--- config.mk ---
export PLATFORM = ihp-sg13g2
export DESIGN_NAME = ram_march_bist
export DESIGN_NICKNAME = d
export VERILOG_FILES = /design/src/rtl/ram_march_bist_pkg.sv /design/src/rtl/ram_march_bist_addr_gen.sv /design/src/rtl/ram_march_bist.sv
export SDC_FILE = /design/constraint.sdc
export NUM_CORES = 1
export LEC_CHECK = 0
export ABC_AREA = 1
export BUFFER_PORTS_ARGS = -buffer_cell sg13g2_buf_2
export CORE_AREA = 24 24 139 120
export DETAILED_ROUTE_END_ITERATION = 12
export DIE_AREA = 0 0 163 144
export SLEW_MARGIN = 30
export SYNTH_ARGS = -nofsm -noshare
export SYNTH_HDL_FRONTEND = slang
export SYNTH_SLANG_ARGS = --single-unit
--- constraint.sdc ---
create_clock -name clk -period 3.5 [get_ports clk]
set_clock_uncertainty 0.1 [all_clocks]
set_input_delay 0.175 -clock clk [delete_from_list [all_inputs] [get_ports clk]]
set_output_delay 0.175 -clock clk [all_outputs]
set_load 0.05 [all_outputs]
--- src/rtl/ram_march_bist_pkg.sv ---
`default_nettype none
// ============================================================================
//  Module      : ram_march_bist_pkg
//  Description : Shared types, March C- element tables and background
//                constants for the RAM March BIST controller.
//  Revision    : 1.0 - initial release
// ============================================================================
package ram_march_bist_pkg;

    // Controller states. STEP is kept as a named state so the address/element
    // advance has a name in the encoding, but the advance itself is folded
    // into the last cycle of each address and costs no cycle of its own.
    typedef enum logic [2:0] {
        ST_IDLE  = 3'd0,
        ST_WRITE = 3'd1,
        ST_READ  = 3'd2,
        ST_STEP  = 3'd3,
        ST_DONE  = 3'd4
    } state_t;

    // March element indices
    localparam logic [2:0] M0 = 3'd0;
    localparam logic [2:0] M1 = 3'd1;
    localparam logic [2:0] M2 = 3'd2;
    localparam logic [2:0] M3 = 3'd3;
    localparam logic [2:0] M4 = 3'd4;
    localparam logic [2:0] M5 = 3'd5;

    // Background selectors; expanded to DATA_W bits by the user
    localparam logic BG_ZERO = 1'b0;
    localparam logic BG_ONE  = 1'b1;

    // Per-element tables, bit i describes element Mi:
    //   M0 up(w0) M1 up(r0,w1) M2 up(r1,w0) M3 down(r0,w1) M4 down(r1,w0) M5 up(r0)
    localparam logic [5:0] ELEM_UP        = 6'b100111;
    localparam logic [5:0] ELEM_HAS_READ  = 6'b111110;
    localparam logic [5:0] ELEM_READ_BG   = 6'b010100;
    localparam logic [5:0] ELEM_HAS_WRITE = 6'b011111;
    localparam logic [5:0] ELEM_WRITE_BG  = 6'b001010;

    function automatic logic elem_is_up(input logic [2:0] e);
        return ELEM_UP[e];
    endfunction

    function automatic logic elem_has_read(input logic [2:0] e);
        return ELEM_HAS_READ[e];
    endfunction

    function automatic logic elem_has_write(input logic [2:0] e);
        return ELEM_HAS_WRITE[e];
    endfunction

    function automatic logic elem_read_bg(input logic [2:0] e);
        return ELEM_READ_BG[e];
    endfunction

    function automatic logic elem_write_bg(input logic [2:0] e);
        return ELEM_WRITE_BG[e];
    endfunction

    // First operation performed at each address of an element
    function automatic state_t elem_first_state(input logic [2:0] e);
        return elem_has_read(e) ? ST_READ : ST_WRITE;
    endfunction

endpackage
`default_nettype wire

--- src/rtl/ram_march_bist_addr_gen.sv ---
`default_nettype none
// ============================================================================
//  Module      : ram_march_addr_gen
//  Description : Up/down address counter for the March BIST. Load selects the
//                direction and starts at the first address of that direction;
//                enable steps one address; last flags the terminal address.
//  Revision    : 1.0 - initial release
// ============================================================================
module ram_march_addr_gen
    import ram_march_bist_pkg::*;
#(
    parameter int ADDR_W = 6
) (
    input  logic              clk,
    input  logic              rst,
    input  logic              load,
    input  logic              load_up,
    input  logic              en,
    output logic [ADDR_W-1:0] addr,
    output logic              last
);

    localparam logic [ADDR_W-1:0] ADDR_INC = 1;

    logic [ADDR_W-1:0] addr_q, addr_d;
    logic              up_q, up_d;

    // Next address: load wins over enable; no wrap, the caller stops at last
    always_comb begin
        addr_d = addr_q;
        up_d   = up_q;
        if (load) begin
            up_d   = load_up;
            addr_d = load_up ? '0 : '1;
        end else if (en) begin
            addr_d = up_q ? (addr_q + ADDR_INC) : (addr_q - ADDR_INC);
        end
    end

    // Counter and direction registers
    always_ff @(posedge clk or posedge rst) begin
        if (rst) begin
            addr_q <= '0;
            up_q   <= 1'b1;
        end else begin
            addr_q <= addr_d;
            up_q   <= up_d;
        end
    end

    // Terminal address depends only on the latched direction, never on load
    assign last = up_q ? (addr_q == '1) : (addr_q == '0);
    assign addr = addr_q;

endmodule
`default_nettype wire

--- src/rtl/ram_march_bist.sv ---
`default_nettype none
// ============================================================================
//  Module      : ram_march_bist
//  Description : March C- BIST controller for a single-port RAM. Drives the
//                RAM through registered data/address/write-enable, checks the
//                read data and reports pass/fail with first-failure capture.
//  Revision    : 1.0 - initial release
// ============================================================================
module ram_march_bist
    import ram_march_bist_pkg::*;
#(
    parameter int ADDR_W       = 6,
    parameter int DATA_W       = 8,
    parameter int RD_LAT       = 1,
    parameter int STOP_ON_FAIL = 1
) (
    input  logic              clk,
    input  logic              rst,
    input  logic              start,
    output logic              busy,
    output logic              done,
    output logic              fail,
    output logic [7:0]        fail_count,
    output logic [2:0]        fail_elem,
    output logic [ADDR_W-1:0] fail_addr,
    output logic [DATA_W-1:0] fail_data,
    output logic [DATA_W-1:0] mem_data,
    output logic [ADDR_W-1:0] mem_addr,
    output logic              mem_write_enable,
    input  logic [DATA_W-1:0] mem_read
);

    // Index of the READ cycle on which mem_read is valid and compared
    localparam logic [1:0] LAT_LAST = 2'(RD_LAT);
    localparam logic       HALT     = (STOP_ON_FAIL != 0);

    state_t            state_q, state_d;
    logic [2:0]        elem_q, elem_d;
    logic [1:0]        lat_q, lat_d;
    logic              busy_q, busy_d;
    logic              done_q, done_d;
    logic              fail_q, fail_d;
    logic [7:0]        fail_count_q, fail_count_d;
    logic [2:0]        fail_elem_q, fail_elem_d;
    logic [ADDR_W-1:0] fail_addr_q, fail_addr_d;
    logic [DATA_W-1:0] fail_data_q, fail_data_d;
    logic [DATA_W-1:0] mem_data_q, mem_data_d;
    logic              mem_we_q, mem_we_d;

    logic              ag_load;
    logic              ag_load_up;
    logic              ag_en;
    logic [ADDR_W-1:0] ag_addr;
    logic              ag_last;
    logic              step;
    logic              miscompare;
    logic [DATA_W-1:0] expect_data;

    ram_march_addr_gen #(
        .ADDR_W (ADDR_W)
    ) u_addr_gen (
        .clk     (clk),
        .rst     (rst),
        .load    (ag_load),
        .load_up (ag_load_up),
        .en      (ag_en),
        .addr    (ag_addr),
        .last    (ag_last)
    );

    // Next-state, result capture and registered RAM-interface decode
    always_comb begin
        state_d      = state_q;
        elem_d       = elem_q;
        lat_d        = lat_q;
        busy_d       = busy_q;
        done_d       = done_q;
        fail_d       = fail_q;
        fail_count_d = fail_count_q;
        fail_elem_d  = fail_elem_q;
        fail_addr_d  = fail_addr_q;
        fail_data_d  = fail_data_q;
        mem_data_d   = mem_data_q;
        mem_we_d     = 1'b0;
        ag_load      = 1'b0;
        ag_en        = 1'b0;
        step         = 1'b0;
        miscompare   = 1'b0;
        expect_data  = {DATA_W{elem_read_bg(elem_q)}};

        unique case (state_q)
            ST_IDLE, ST_DONE: begin
                if (start) begin
                    state_d      = elem_first_state(M0);
                    elem_d       = M0;
                    lat_d        = 2'd0;
                    ag_load      = 1'b1;
                    busy_d       = 1'b1;
                    done_d       = 1'b0;
                    fail_d       = 1'b0;
                    fail_count_d = 8'd0;
                    fail_elem_d  = 3'd0;
                    fail_addr_d  = '0;
                    fail_data_d  = '0;
                end
            end
            ST_WRITE: begin
                // A write is always the last operation at an address
                step = 1'b1;
            end
            ST_READ: begin
                if (lat_q != LAT_LAST) begin
                    lat_d = lat_q + 2'd1;
                end else begin
                    lat_d = 2'd0;
                    if (mem_read != expect_data) begin
                        miscompare = 1'b1;
                        if (fail_count_q != 8'hFF) begin
                            fail_count_d = fail_count_q + 8'd1;
                        end
                        if (!fail_q) begin
                            fail_d      = 1'b1;
                            fail_elem_d = elem_q;
                            fail_addr_d = ag_addr;
                            fail_data_d = mem_read;
                        end
                    end
                    if (miscompare && HALT) begin
                        state_d = ST_DONE;
                        busy_d  = 1'b0;
                        done_d  = 1'b1;
                    end else if (elem_has_write(elem_q)) begin
                        state_d = ST_WRITE;
                    end else begin
                        step = 1'b1;
                    end
                end
            end
            default: begin
                state_d = ST_IDLE;
            end
        endcase

        // Folded STEP: next address, next element, or end of test
        if (step) begin
            if (!ag_last) begin
                ag_en   = 1'b1;
                state_d = elem_first_state(elem_q);
            end else if (elem_q == M5) begin
                state_d = ST_DONE;
                busy_d  = 1'b0;
                done_d  = 1'b1;
            end else begin
                elem_d  = elem_q + 3'd1;
                ag_load = 1'b1;
                state_d = elem_first_state(elem_d);
            end
        end

        ag_load_up = elem_is_up(elem_d);

        // RAM outputs are registered, so they follow the state being entered
        mem_we_d = (state_d == ST_WRITE);
        if (state_d == ST_WRITE) begin
            mem_data_d = {DATA_W{elem_write_bg(elem_d)}};
        end
    end

    // Controller state and result registers
    always_ff @(posedge clk or posedge rst) begin
        if (rst) begin
            state_q      <= ST_IDLE;
            elem_q       <= M0;
            lat_q        <= 2'd0;
            busy_q       <= 1'b0;
            done_q       <= 1'b0;
            fail_q       <= 1'b0;
            fail_count_q <= 8'd0;
            fail_elem_q  <= 3'd0;
            fail_addr_q  <= '0;
            fail_data_q  <= '0;
            mem_data_q   <= '0;
            mem_we_q     <= 1'b0;
        end else begin
            state_q      <= state_d;
            elem_q       <= elem_d;
            lat_q        <= lat_d;
            busy_q       <= busy_d;
            done_q       <= done_d;
            fail_q       <= fail_d;
            fail_count_q <= fail_count_d;
            fail_elem_q  <= fail_elem_d;
            fail_addr_q  <= fail_addr_d;
            fail_data_q  <= fail_data_d;
            mem_data_q   <= mem_data_d;
            mem_we_q     <= mem_we_d;
        end
    end

    assign busy             = busy_q;
    assign done             = done_q;
    assign fail             = fail_q;
    assign fail_count       = fail_count_q;
    assign fail_elem        = fail_elem_q;
    assign fail_addr        = fail_addr_q;
    assign fail_data        = fail_data_q;
    assign mem_data         = mem_data_q;
    assign mem_addr         = ag_addr;
    assign mem_write_enable = mem_we_q;

endmodule
`default_nettype wire

==> results.json, run 1 <==
{
  "status": "completed",
  "period_minus_slack_ns": 1.81,
  "cp_max_fo": 7,
  "die_h_um": 144,
  "pin_count": 54,
  "setup_ws_ns": 1.69,
  "num_rows": 24,
  "rsz0062_at_grt": "false",
  "fin_crit_sh_pct": 51.8,
  "p_leak_nw": 368,
  "htreeDepth": 3,
  "seqCellArea_mm2": 0.00216,
  "slowest_stage": "nor3_1",
  "area_growth_pct": 14.7,
  "yosys_register_bits": 44,
  "syn_avg_cell_area_um2": 14.5,
  "startpoint_type": "register",
  "cts_inserted_buffers": 9,
  "ys_seq_area_share_pct": 52.0,
  "timing.hold.ws_ns": 0.0338,
  "grt_util_all_layers_pct": 4.70,
  "yosysMostFrequentCell": "nand2_1",
  "cts_setup_buffers": 0,
  "critPathRequiredTime_ns": 3.51,
  "dr.first_iter.drc_count": 105,
  "port_buffers": 53,
  "slowest_delay_ns": 0.36,
  "drive_gt1_share_pct": 19.6,
  "end_kind": "register",
  "diodes": 0,
  "hold_path.class": "input pin to register",
  "grt_pass1_wl_um": 12500,
  "ant_nets": 0,
  "core_mm2": 0.0104,
  "crit_buf_inv": 2,
  "yosys.area.top_type_share_pct": 52.0,
  "start_util_pct": 39.8,
  "yosys.area.top_type": "dfrbpq_1",
  "multi_input_area_mm2": 0.00161,
  "crit_arrival_ns": 1.82,
  "cts.hold.buffers_added": 0,
  "taps": 0,
  "yosysWarnings": 1,
  "grt_overflow": 0,
  "slew_viol_final": 0,
  "crit_chain": "nor3_1 -> inv_1 -> buf_1 -> nand2_1 -> a22oi_1 -> nor2_1 -> nand2b_2 -> nand3_1 -> nand2_1 -> nand2_2 -> a21oi_1",
  "grt_pass1_vias": 2062,
  "fmax_mhz": 551,
  "post_cts_resized": 0,
  "critPathKind": "register to register",
  "grt_max_degree": 9,
  "synth_common_cells": "nand2_1, inv_1, dfrbpq_1, nor2_1, o21ai_1",
  "dr.pass1.iters": 4,
  "vias": 1960,
  "final_util_pct": 45.7,
  "tightest_slew_ns": 0.421,
  "route.detailed.drc": 0,
  "finalHoldViolations": 0,
  "fillers": 648,
  "cpLargestDelayFamily": "simple AND/OR/NAND/NOR gates",
  "final.setup.tns_ns": 0,
  "cts_tree": "done",
  "critPathMostFrequentCell": "nand2_1",
  "synth_flop_cell": "dfrbpq_1",
  "vias_per_cell": 5.57,
  "drt-total-wl_um": 7980,
  "die_x_um": 163,
  "clock-sinks": 44,
  "num-nets-final": 361,
  "gp_congestion": 0.556,
  "setup_viol": 0,
  "dpl.hpwl_um": 6430,
  "slew_headroom_pct": 83.2,
  "antenna_found_initial": 0,
  "pre_cts_ws_ns": 1.62,
  "syn_area_mm2": 0.00415,
  "die_area_mm2": 0.0235,
  "clk_pin_slew_ns": 0.05,
  "clock_latency_ns": 0.23,
  "synth.distinct_cells": 24,
  "syn_nets": 297,
  "ys_top_cells_by_area": "dfrbpq_1, nand2_1, inv_1, o21ai_1, a21oi_1",
  "wl_per_cell_um": 22.7,
  "root_buffer": "buf_4",
  "maxCapViolCount": 0,
  "powerDensity_mw_per_mm2": 362,
  "worst_ir_drop_vdd_uv": 2290,
  "clockBufferDepth": 2,
  "syn-instance-count": 286,
  "drv_fanout": 0
}
[cells by family after synthesis]
group	count (synthesis)	synth area share [%]
buffers and inverters	61	9.19
XOR/XNOR	11	3.85
AO/OA/AOI/OAI	56	12.7
AND/OR/NAND/NOR	114	22.3
flip-flops	44	52.0
[state kept, by name, indices dropped and copies added, names as in the netlist]
name / flops
fail_count: 8
fail_data: 8
fail_addr: 6
u_addr_gen.addr: 6
elem_q: 3
fail_elem: 3
lat_q: 2
state_q: 2
busy: 1
done: 1
fail: 1
mem_data: 1
mem_write_enable: 1
u_addr_gen.up_q: 1
[final timing paths]
path / from / end / slack, ns / depth (start not counted)
setup / recovery: mem_write_enable / u_addr_gen.addr[3] / 1.69 / 11
hold / removal: mem_read[5] / fail_data[5] / 0.03 / 3
setup reg to reg: mem_write_enable / u_addr_gen.addr[3] / 1.69 / 11
hold reg to reg: lat_q[1] / lat_q[1] / 0.17 / 2
max in group asynchronous: rst / lat_q[0] / 2.42 / 5
min in group asynchronous: rst / fail_addr[4] / 0.16 / 2
[final cells by class]
cell class | instances | share of cell area [%]
clock inverters | 4 | 0.458
repair buffers | 65 | 11.9
flip-flops and latches | 44 | 45.3
inverters | 49 | 5.72
clock buffers | 9 | 2.75
multi-input cells | 181 | 33.8
[worst min-delay path: stages]
cell and delay [ns]:
buf_2 0.07, inv_1 0.03, o21ai_1 0.05
[report_power, final]
group          total, mW  internal (mW)  switching, mW
sequential         0.889          0.819         0.0706
clock              0.211         0.0980          0.113
combinational      0.619          0.195          0.424
[stage by stage]
step           total power, mW  cells  cell area [um2]
2_1_floorplan             1.37    286             4150
3_3_place_gp              1.52    339             4600
3_5_place_dp              1.52    339             4600
4_1_cts                   1.73    352             4760
5_1_grt                   1.82    352             4760
6_report                  1.72    352             4760
[cells in the final DEF (no fill, tap or decap)]
cell type  instances
a21o_1             3
a21oi_1           22
a22oi_1            4
and2_1             3
buf_1             12
buf_2             53
buf_4              9
dfrbpq_1          44
inv_1             52
inv_4              1
nand2_1           50
nand2_2            4
nand2b_1           2
nand2b_2           1
nand3_1           14
nand4_1            1
nor2_1            27
nor2b_1            3
nor3_1             7
nor4_1             1
nor4_2             1
o21ai_1           27
xnor2_1            5
xor2_1             6
[metal layers]
metal   routed length, um  vias to the layer above  track usage, %
Metal1                  -                     1064               -
Metal2               4000                      883            10.8
Metal3               3930                       13            8.20
Metal4                 47                        0               0
Metal5                  0                        -               0
No activity file was read; power rests on OpenSTA's default activity.
==> inputs of run 2 (changes only) <==
==> constraint.sdc (replaced) <==
create_clock -name clk -period 1.64 [get_ports clk]
set_clock_uncertainty 0.1 [all_clocks]
set_input_delay 0.082 -clock clk [delete_from_list [all_inputs] [get_ports clk]]
set_output_delay 0.082 -clock clk [all_outputs]
set_load 0.05 [all_outputs]
==> results.json, run 2 (synthesis results as in run 1) <==
{
  "timing.hold.ws_ns": 0.0833,
  "area_growth_pct": 25.3,
  "status": "completed",
  "port_buffers": 53,
  "route.detailed.drc": 0,
  "clock-sinks": 44,
  "num_rows": 24,
  "most-common-layout-cells": "buf_2, inv_1, nand2_1",
  "grt_pass1_vias": 2163,
  "wl_per_cell_um": 22.3,
  "crit_path_start": "u_addr_gen.addr[2]",
  "dpl.hpwl_um": 6780,
  "worst_ir_drop_vdd_uv": 9290,
  "taps": 0,
  "drive_gt1_share_pct": 23.0,
  "end_kind": "register",
  "clockBufferDepth": 2,
  "tightest_slew_ns": 0.214,
  "maxCapViolCount": 0,
  "powerDensity_mw_per_mm2": 740,
  "root_buffer": "buf_4",
  "dr.pass1.iters": 4,
  "crit_buf_inv": 2,
  "grt_max_degree": 9,
  "rsz0062_at_grt": "true",
  "hold_path.class": "input pin to async pin",
  "crit_chain": "inv_4 -> nand2_2 -> nor4_2 -> nand3_1 -> o21ai_1 -> buf_2 -> nand4_1 -> nand2_1 -> nand3_1 -> nand2_1 -> nand2_2 -> a21oi_2",
  "critPathKind": "register to register",
  "worstReg2RegStart": "u_addr_gen.addr[2]",
  "critPathRequiredTime_ns": 1.64,
  "clk_pin_slew_ns": 0.04,
  "pin_count": 54,
  "fin_crit_sh_pct": 96.2,
  "cts_tree": "done",
  "clock_latency_ns": 0.23,
  "period_minus_slack_ns": 1.58,
  "rrSetupSlack_ns": 0.06,
  "seqCellArea_mm2": 0.00216,
  "die_h_um": 144,
  "grt_util_all_layers_pct": 4.98,
  "finalHoldViolations": 0,
  "slowest_delay_ns": 0.20,
  "cp_max_fo": 7,
  "drt-total-wl_um": 8710,
  "final_common_cell": "buf_2",
  "num-nets-final": 400,
  "slew_viol_final": 0,
  "start_util_pct": 39.8,
  "ant_nets": 0,
  "diodes": 0,
  "p_total_mw": 3.85,
  "die_area_mm2": 0.0235,
  "vias_per_cell": 5.31,
  "setup_ws_ns": 0.0622,
  "antenna_found_initial": 0,
  "htreeDepth": 3,
  "vias": 2075,
  "gp_congestion": 0.561,
  "startpoint_type": "register",
  "setup_viol": 0,
  "grt_overflow": 0,
  "crit_arrival_ns": 1.58,
  "fmax_mhz": 634,
  "p_leak_nw": 345,
  "fillers": 647,
  "cpLargestDelayFamily": "simple AND/OR/NAND/NOR gates",
  "die_x_um": 163,
  "slew_headroom_pct": 91.5,
  "multi_input_area_mm2": 0.00166,
  "dr.first_iter.drc_count": 134,
  "pre_cts_ws_ns": 0.00972,
  "grt_pass1_wl_um": 13300,
  "cts_inserted_buffers": 9,
  "slowest_stage": "dfrbpq_2",
  "core_mm2": 0.0104,
  "drv_fanout": 0
}
[run 2: changes by cell type in the layout (fill, tap and decap cells not counted), moves of 4 or more]
cell / before / now
buf_1: 12 / 40
dlygate4sd3_1: 0 / 9
nand2_1: 50 / 45
nand2_2: 4 / 9
nor2_1: 27 / 23
nor2_2: 0 / 4
[run 2: worst reg2reg max path: cells and delay by family, from the launching register on]
kind,cells,stage delay [ns]
compound gates,2,0.20
buf+inv,2,0.18
flops,1,0.20
simple gates,8,0.79
[run 2: cell type report]
| cell class | count | share of cell area (%) |
|---|---|---|
| Clock buffer | 9 | 2.52 |
| Sequential cell | 44 | 41.6 |
| Inverter | 49 | 5.42 |
| Multi-Input combinational cell | 181 | 32.0 |
| Timing Repair Buffer | 104 | 18.0 |
| Clock inverter | 4 | 0.419 |
[run 2: final timing paths]
path | endpoint | cells after the start
min in group clk | lat_q[1] | 2
setup reg to reg | u_addr_gen.addr[2] | 12
setup / recovery | u_addr_gen.addr[2] | 12
hold reg to reg | lat_q[1] | 2
hold / removal | fail_elem[1] | 2
max in group asynchronous | u_addr_gen.up_q | 4
[run 2: where the power goes]
part | internal (mW) | switching, mW
Combinational | 0.516 | 1.03
Clock | 0.209 | 0.237
Sequential | 1.75 | 0.104
Total | 2.48 | 1.37
[run 2: timing repair]
action | 4_1_cts | 5_1_grt
endpoints found under the hold margin | 9 | 0
hold buffers | 9 | 0
gates resized for setup | 1 | 19
endpoints found under the setup margin | 1 | 9
pin swaps | 0 | 14
setup buffers | 0 | 15
[run 2: metrics by stage]
| step | TNS [ns] | std cells | utilization [%] | instance area [um2] |
|---|---|---|---|---|
| after detailed placement | 0 | 354 | 45.3 | 4720 |
| final | 0 | 391 | 49.9 | 5190 |
| after global routing | -0.225 | 391 | 49.9 | 5190 |
| after global placement | 0 | 354 | 45.3 | 4720 |
| after floorplan | 0 | 286 | - | 4150 |
| after CTS | 0 | 376 | 48.2 | 5020 |
[run 2: per-layer routing]
layer   GRT usage (%)  vias to the layer above  routed length, um  part of all wire, %
Metal1              -                     1144                  -                    -
Metal2           11.9                      907               4690                   54
Metal3           8.35                       24               3940                   45
Metal4              0                        0                 85                 0.98
Metal5              0                        -                  0                    0
==> inputs of run 3 (changes only) <==
--- a/config.mk
+++ b/config.mk
@@ -7,10 +7,12 @@
 export LEC_CHECK = 0
 export ABC_AREA = 1
 export BUFFER_PORTS_ARGS = -buffer_cell sg13g2_buf_2
-export CORE_AREA = 24 24 139 120
+export CORE_AREA = 24 24 141 121
 export DETAILED_ROUTE_END_ITERATION = 12
-export DIE_AREA = 0 0 163 144
+export DIE_AREA = 0 0 165 145
+export RECOVER_POWER = 100
 export SLEW_MARGIN = 30
 export SYNTH_ARGS = -nofsm -noshare
 export SYNTH_HDL_FRONTEND = slang
+export SYNTH_HIERARCHICAL = 1
 export SYNTH_SLANG_ARGS = --single-unit
==> results.json, run 3 <==
{
  "slowest_delay_ns": 0.21,
  "most-common-layout-cells": "buf_1, nand2_1, inv_1",
  "antenna_found_initial": 0,
  "setup_ws_ns": -0.0116,
  "synth.distinct_cells": 27,
  "final.setup.tns_ns": -0.0116,
  "vias": 2222,
  "status": "finished with violations",
  "ys_top_cells_by_area": "dfrbpq_1, nand2_1, o21ai_1, inv_1, nand3_1",
  "setup_viol": 1,
  "root_buffer": "buf_4",
  "htreeDepth": 3,
  "clock-sinks": 44,
  "rrSetupSlack_ns": -0.01,
  "clk_pin_slew_ns": 0.05,
  "crit_chain": "inv_4 -> nor2b_2 -> nor2_1 -> nand2_2 -> nand2_1 -> nand3_1 -> nand2_2 -> nand3_1 -> nor2_2 -> nor2b_2 -> inv_2 -> nand2_2 -> nor2b_2 -> nor2b_2 -> nor2_2 -> nor2_2 -> a22oi_1",
  "slew_viol_final": 0,
  "dr.pass1.iters": 4,
  "die_area_mm2": 0.0239,
  "crit_arrival_ns": 1.65,
  "fin_crit_sh_pct": 101,
  "worstReg2RegStart": "elem_q[0]",
  "fmax_mhz": 605,
  "syn-instance-count": 295,
  "final_cells": 412,
  "p_leak_nw": 376,
  "syn_area_mm2": 0.00428,
  "area_growth_pct": 23.8,
  "period_minus_slack_ns": 1.65,
  "grt_max_degree": 9,
  "cp_max_fo": 6,
  "num-nets-final": 418,
  "ys_seq_area_share_pct": 50.4,
  "num_rows": 25,
  "grt_pass1_wl_um": 13900,
  "gp_congestion": 0.546,
  "end_kind": "register",
  "yosysMostFrequentCell": "nand2_1",
  "multi_input_area_mm2": 0.00169,
  "rr_worst_depth": 17,
  "dpl-instance-area_mm2": 0.00484,
  "grt_util_all_layers_pct": 5.01,
  "diodes": 0,
  "dpl.hpwl_um": 6800,
  "fillers": 690,
  "tightest_slew_ns": 0.260,
  "clock_latency_ns": 0.23,
  "wl_per_cell_um": 21.3,
  "rsz0062_at_grt": "true",
  "pin_count": 54,
  "critPathKind": "register to register",
  "critPathRequiredTime_ns": 1.64,
  "route.detailed.drc": 0,
  "core_mm2": 0.0110,
  "slowest_stage": "dfrbpq_2",
  "slew_headroom_pct": 89.6,
  "yosys.area.top_type_share_pct": 50.4,
  "final_common_cell": "buf_1",
  "worstReg2RegEnd": "u_addr_gen/addr[2]",
  "clockBufferDepth": 2,
  "grt_overflow": 0,
  "drt-total-wl_um": 8760,
  "ant_nets": 0,
  "die_h_um": 145,
  "violations": "setup timing",
  "vias_per_cell": 5.39,
  "startpoint_type": "register",
  "worst_ir_drop_vdd_uv": 8020,
  "syn_nets": 306,
  "yosysWarnings": 4,
  "die_x_um": 165,
  "taps": 0,
  "drv_fanout": 0,
  "powerDensity_mw_per_mm2": 648,
  "synth_common_cells": "nand2_1, inv_1, dfrbpq_1, o21ai_1, nand3_1",
  "drive_gt1_share_pct": 14.3,
  "finalHoldViolations": 0,
  "yosys_register_bits": 44,
  "start_util_pct": 38.8,
  "pre_cts_ws_ns": -0.0271,
  "grt_pass1_vias": 2316,
  "port_buffers": 53,
  "cts_inserted_buffers": 9,
  "critPathMostFrequentCell": "nor2b_2",
  "maxCapViolCount": 0,
  "synth_flop_cell": "dfrbpq_1",
  "dp_cells": 364,
  "yosys.area.top_type": "dfrbpq_1",
  "hold_path.class": "input pin to async pin",
  "seqCellArea_mm2": 0.00217,
  "timing.hold.ws_ns": 0.0975,
  "dr.first_iter.drc_count": 118,
  "syn_avg_cell_area_um2": 14.5,
  "fin_area_mm2": 0.00529,
  "cts_tree": "done"
}
-- run 3: critical path, delay by kind of cell (launching register included) --
family	cells	cell delay (ns)
compound gates	1	0.08
flops	1	0.21
buf+inv	2	0.06
simple gates	14	1.06
-- run 3: where the power goes --
| part | internal (mW) | total, mW | switching (mW) |
|---|---|---|---|
| clock network | 0.230 | 0.477 | 0.248 |
| registers | 1.71 | 1.78 | 0.0740 |
| logic | 0.358 | 1.17 | 0.813 |
| total | 2.30 | 3.43 | 1.13 |
-- run 3: how the worst max path moves through the flow --
stage,end,cells after the start,start
floorplan,u_addr_gen/addr[2],14,u_addr_gen/up_q
global placement,u_addr_gen/addr[2],16,elem_q[0]
detailed placement,u_addr_gen/addr[2],16,elem_q[0]
CTS,u_addr_gen/addr[2],17,elem_q[0]
global route,u_addr_gen/addr[2],16,elem_q[0]
finish,u_addr_gen/addr[2],17,elem_q[0]
-- run 3: final cells by class --
class / instances / area share [%]
flip-flops and latches: 44 / 41.0
multi-input cells: 185 / 31.9
repair buffers: 114 / 18.0
inverters: 53 / 5.76
clock buffers: 12 / 2.88
clock inverters: 4 / 0.411
-- run 3: layer usage --
layer / GRT usage (%) / wire length (um) / vias to the layer above
Metal1: - / - / 1197
Metal2: 11.6 / 4320 / 997
Metal3: 8.60 / 4280 / 28
Metal4: 0.111 / 158 / 0
Metal5: 0 / 0 / -
-- run 3: logic make-up after synthesis --
| group | after synthesis | share of synthesized area (%) |
|---|---|---|
| AOI/OAI and AO/OA | 57 | 12.6 |
| xor gates and xnor gates | 7 | 2.38 |
| buffers and inverters | 66 | 10.8 |
| DFF | 44 | 50.4 |
| and+or+nand+nor | 121 | 23.9 |
-- run 3: repair_timing --
action	in CTS	in global routing
pin swaps	8	10
setup buffers	17	11
endpoints found under the setup margin	7	27
gates resized for setup	2	6
endpoints found under the hold margin	9	0
hold buffers	9	0
-- run 3: metrics by stage --
stage / util (%) / power [mW]
floorplan: - / 2.65
global placement: 43.9 / 2.94
detailed placement: 43.9 / 2.96
CTS: 48.0 / 3.48
global route: 48.0 / 3.64
finish: 48.0 / 3.43
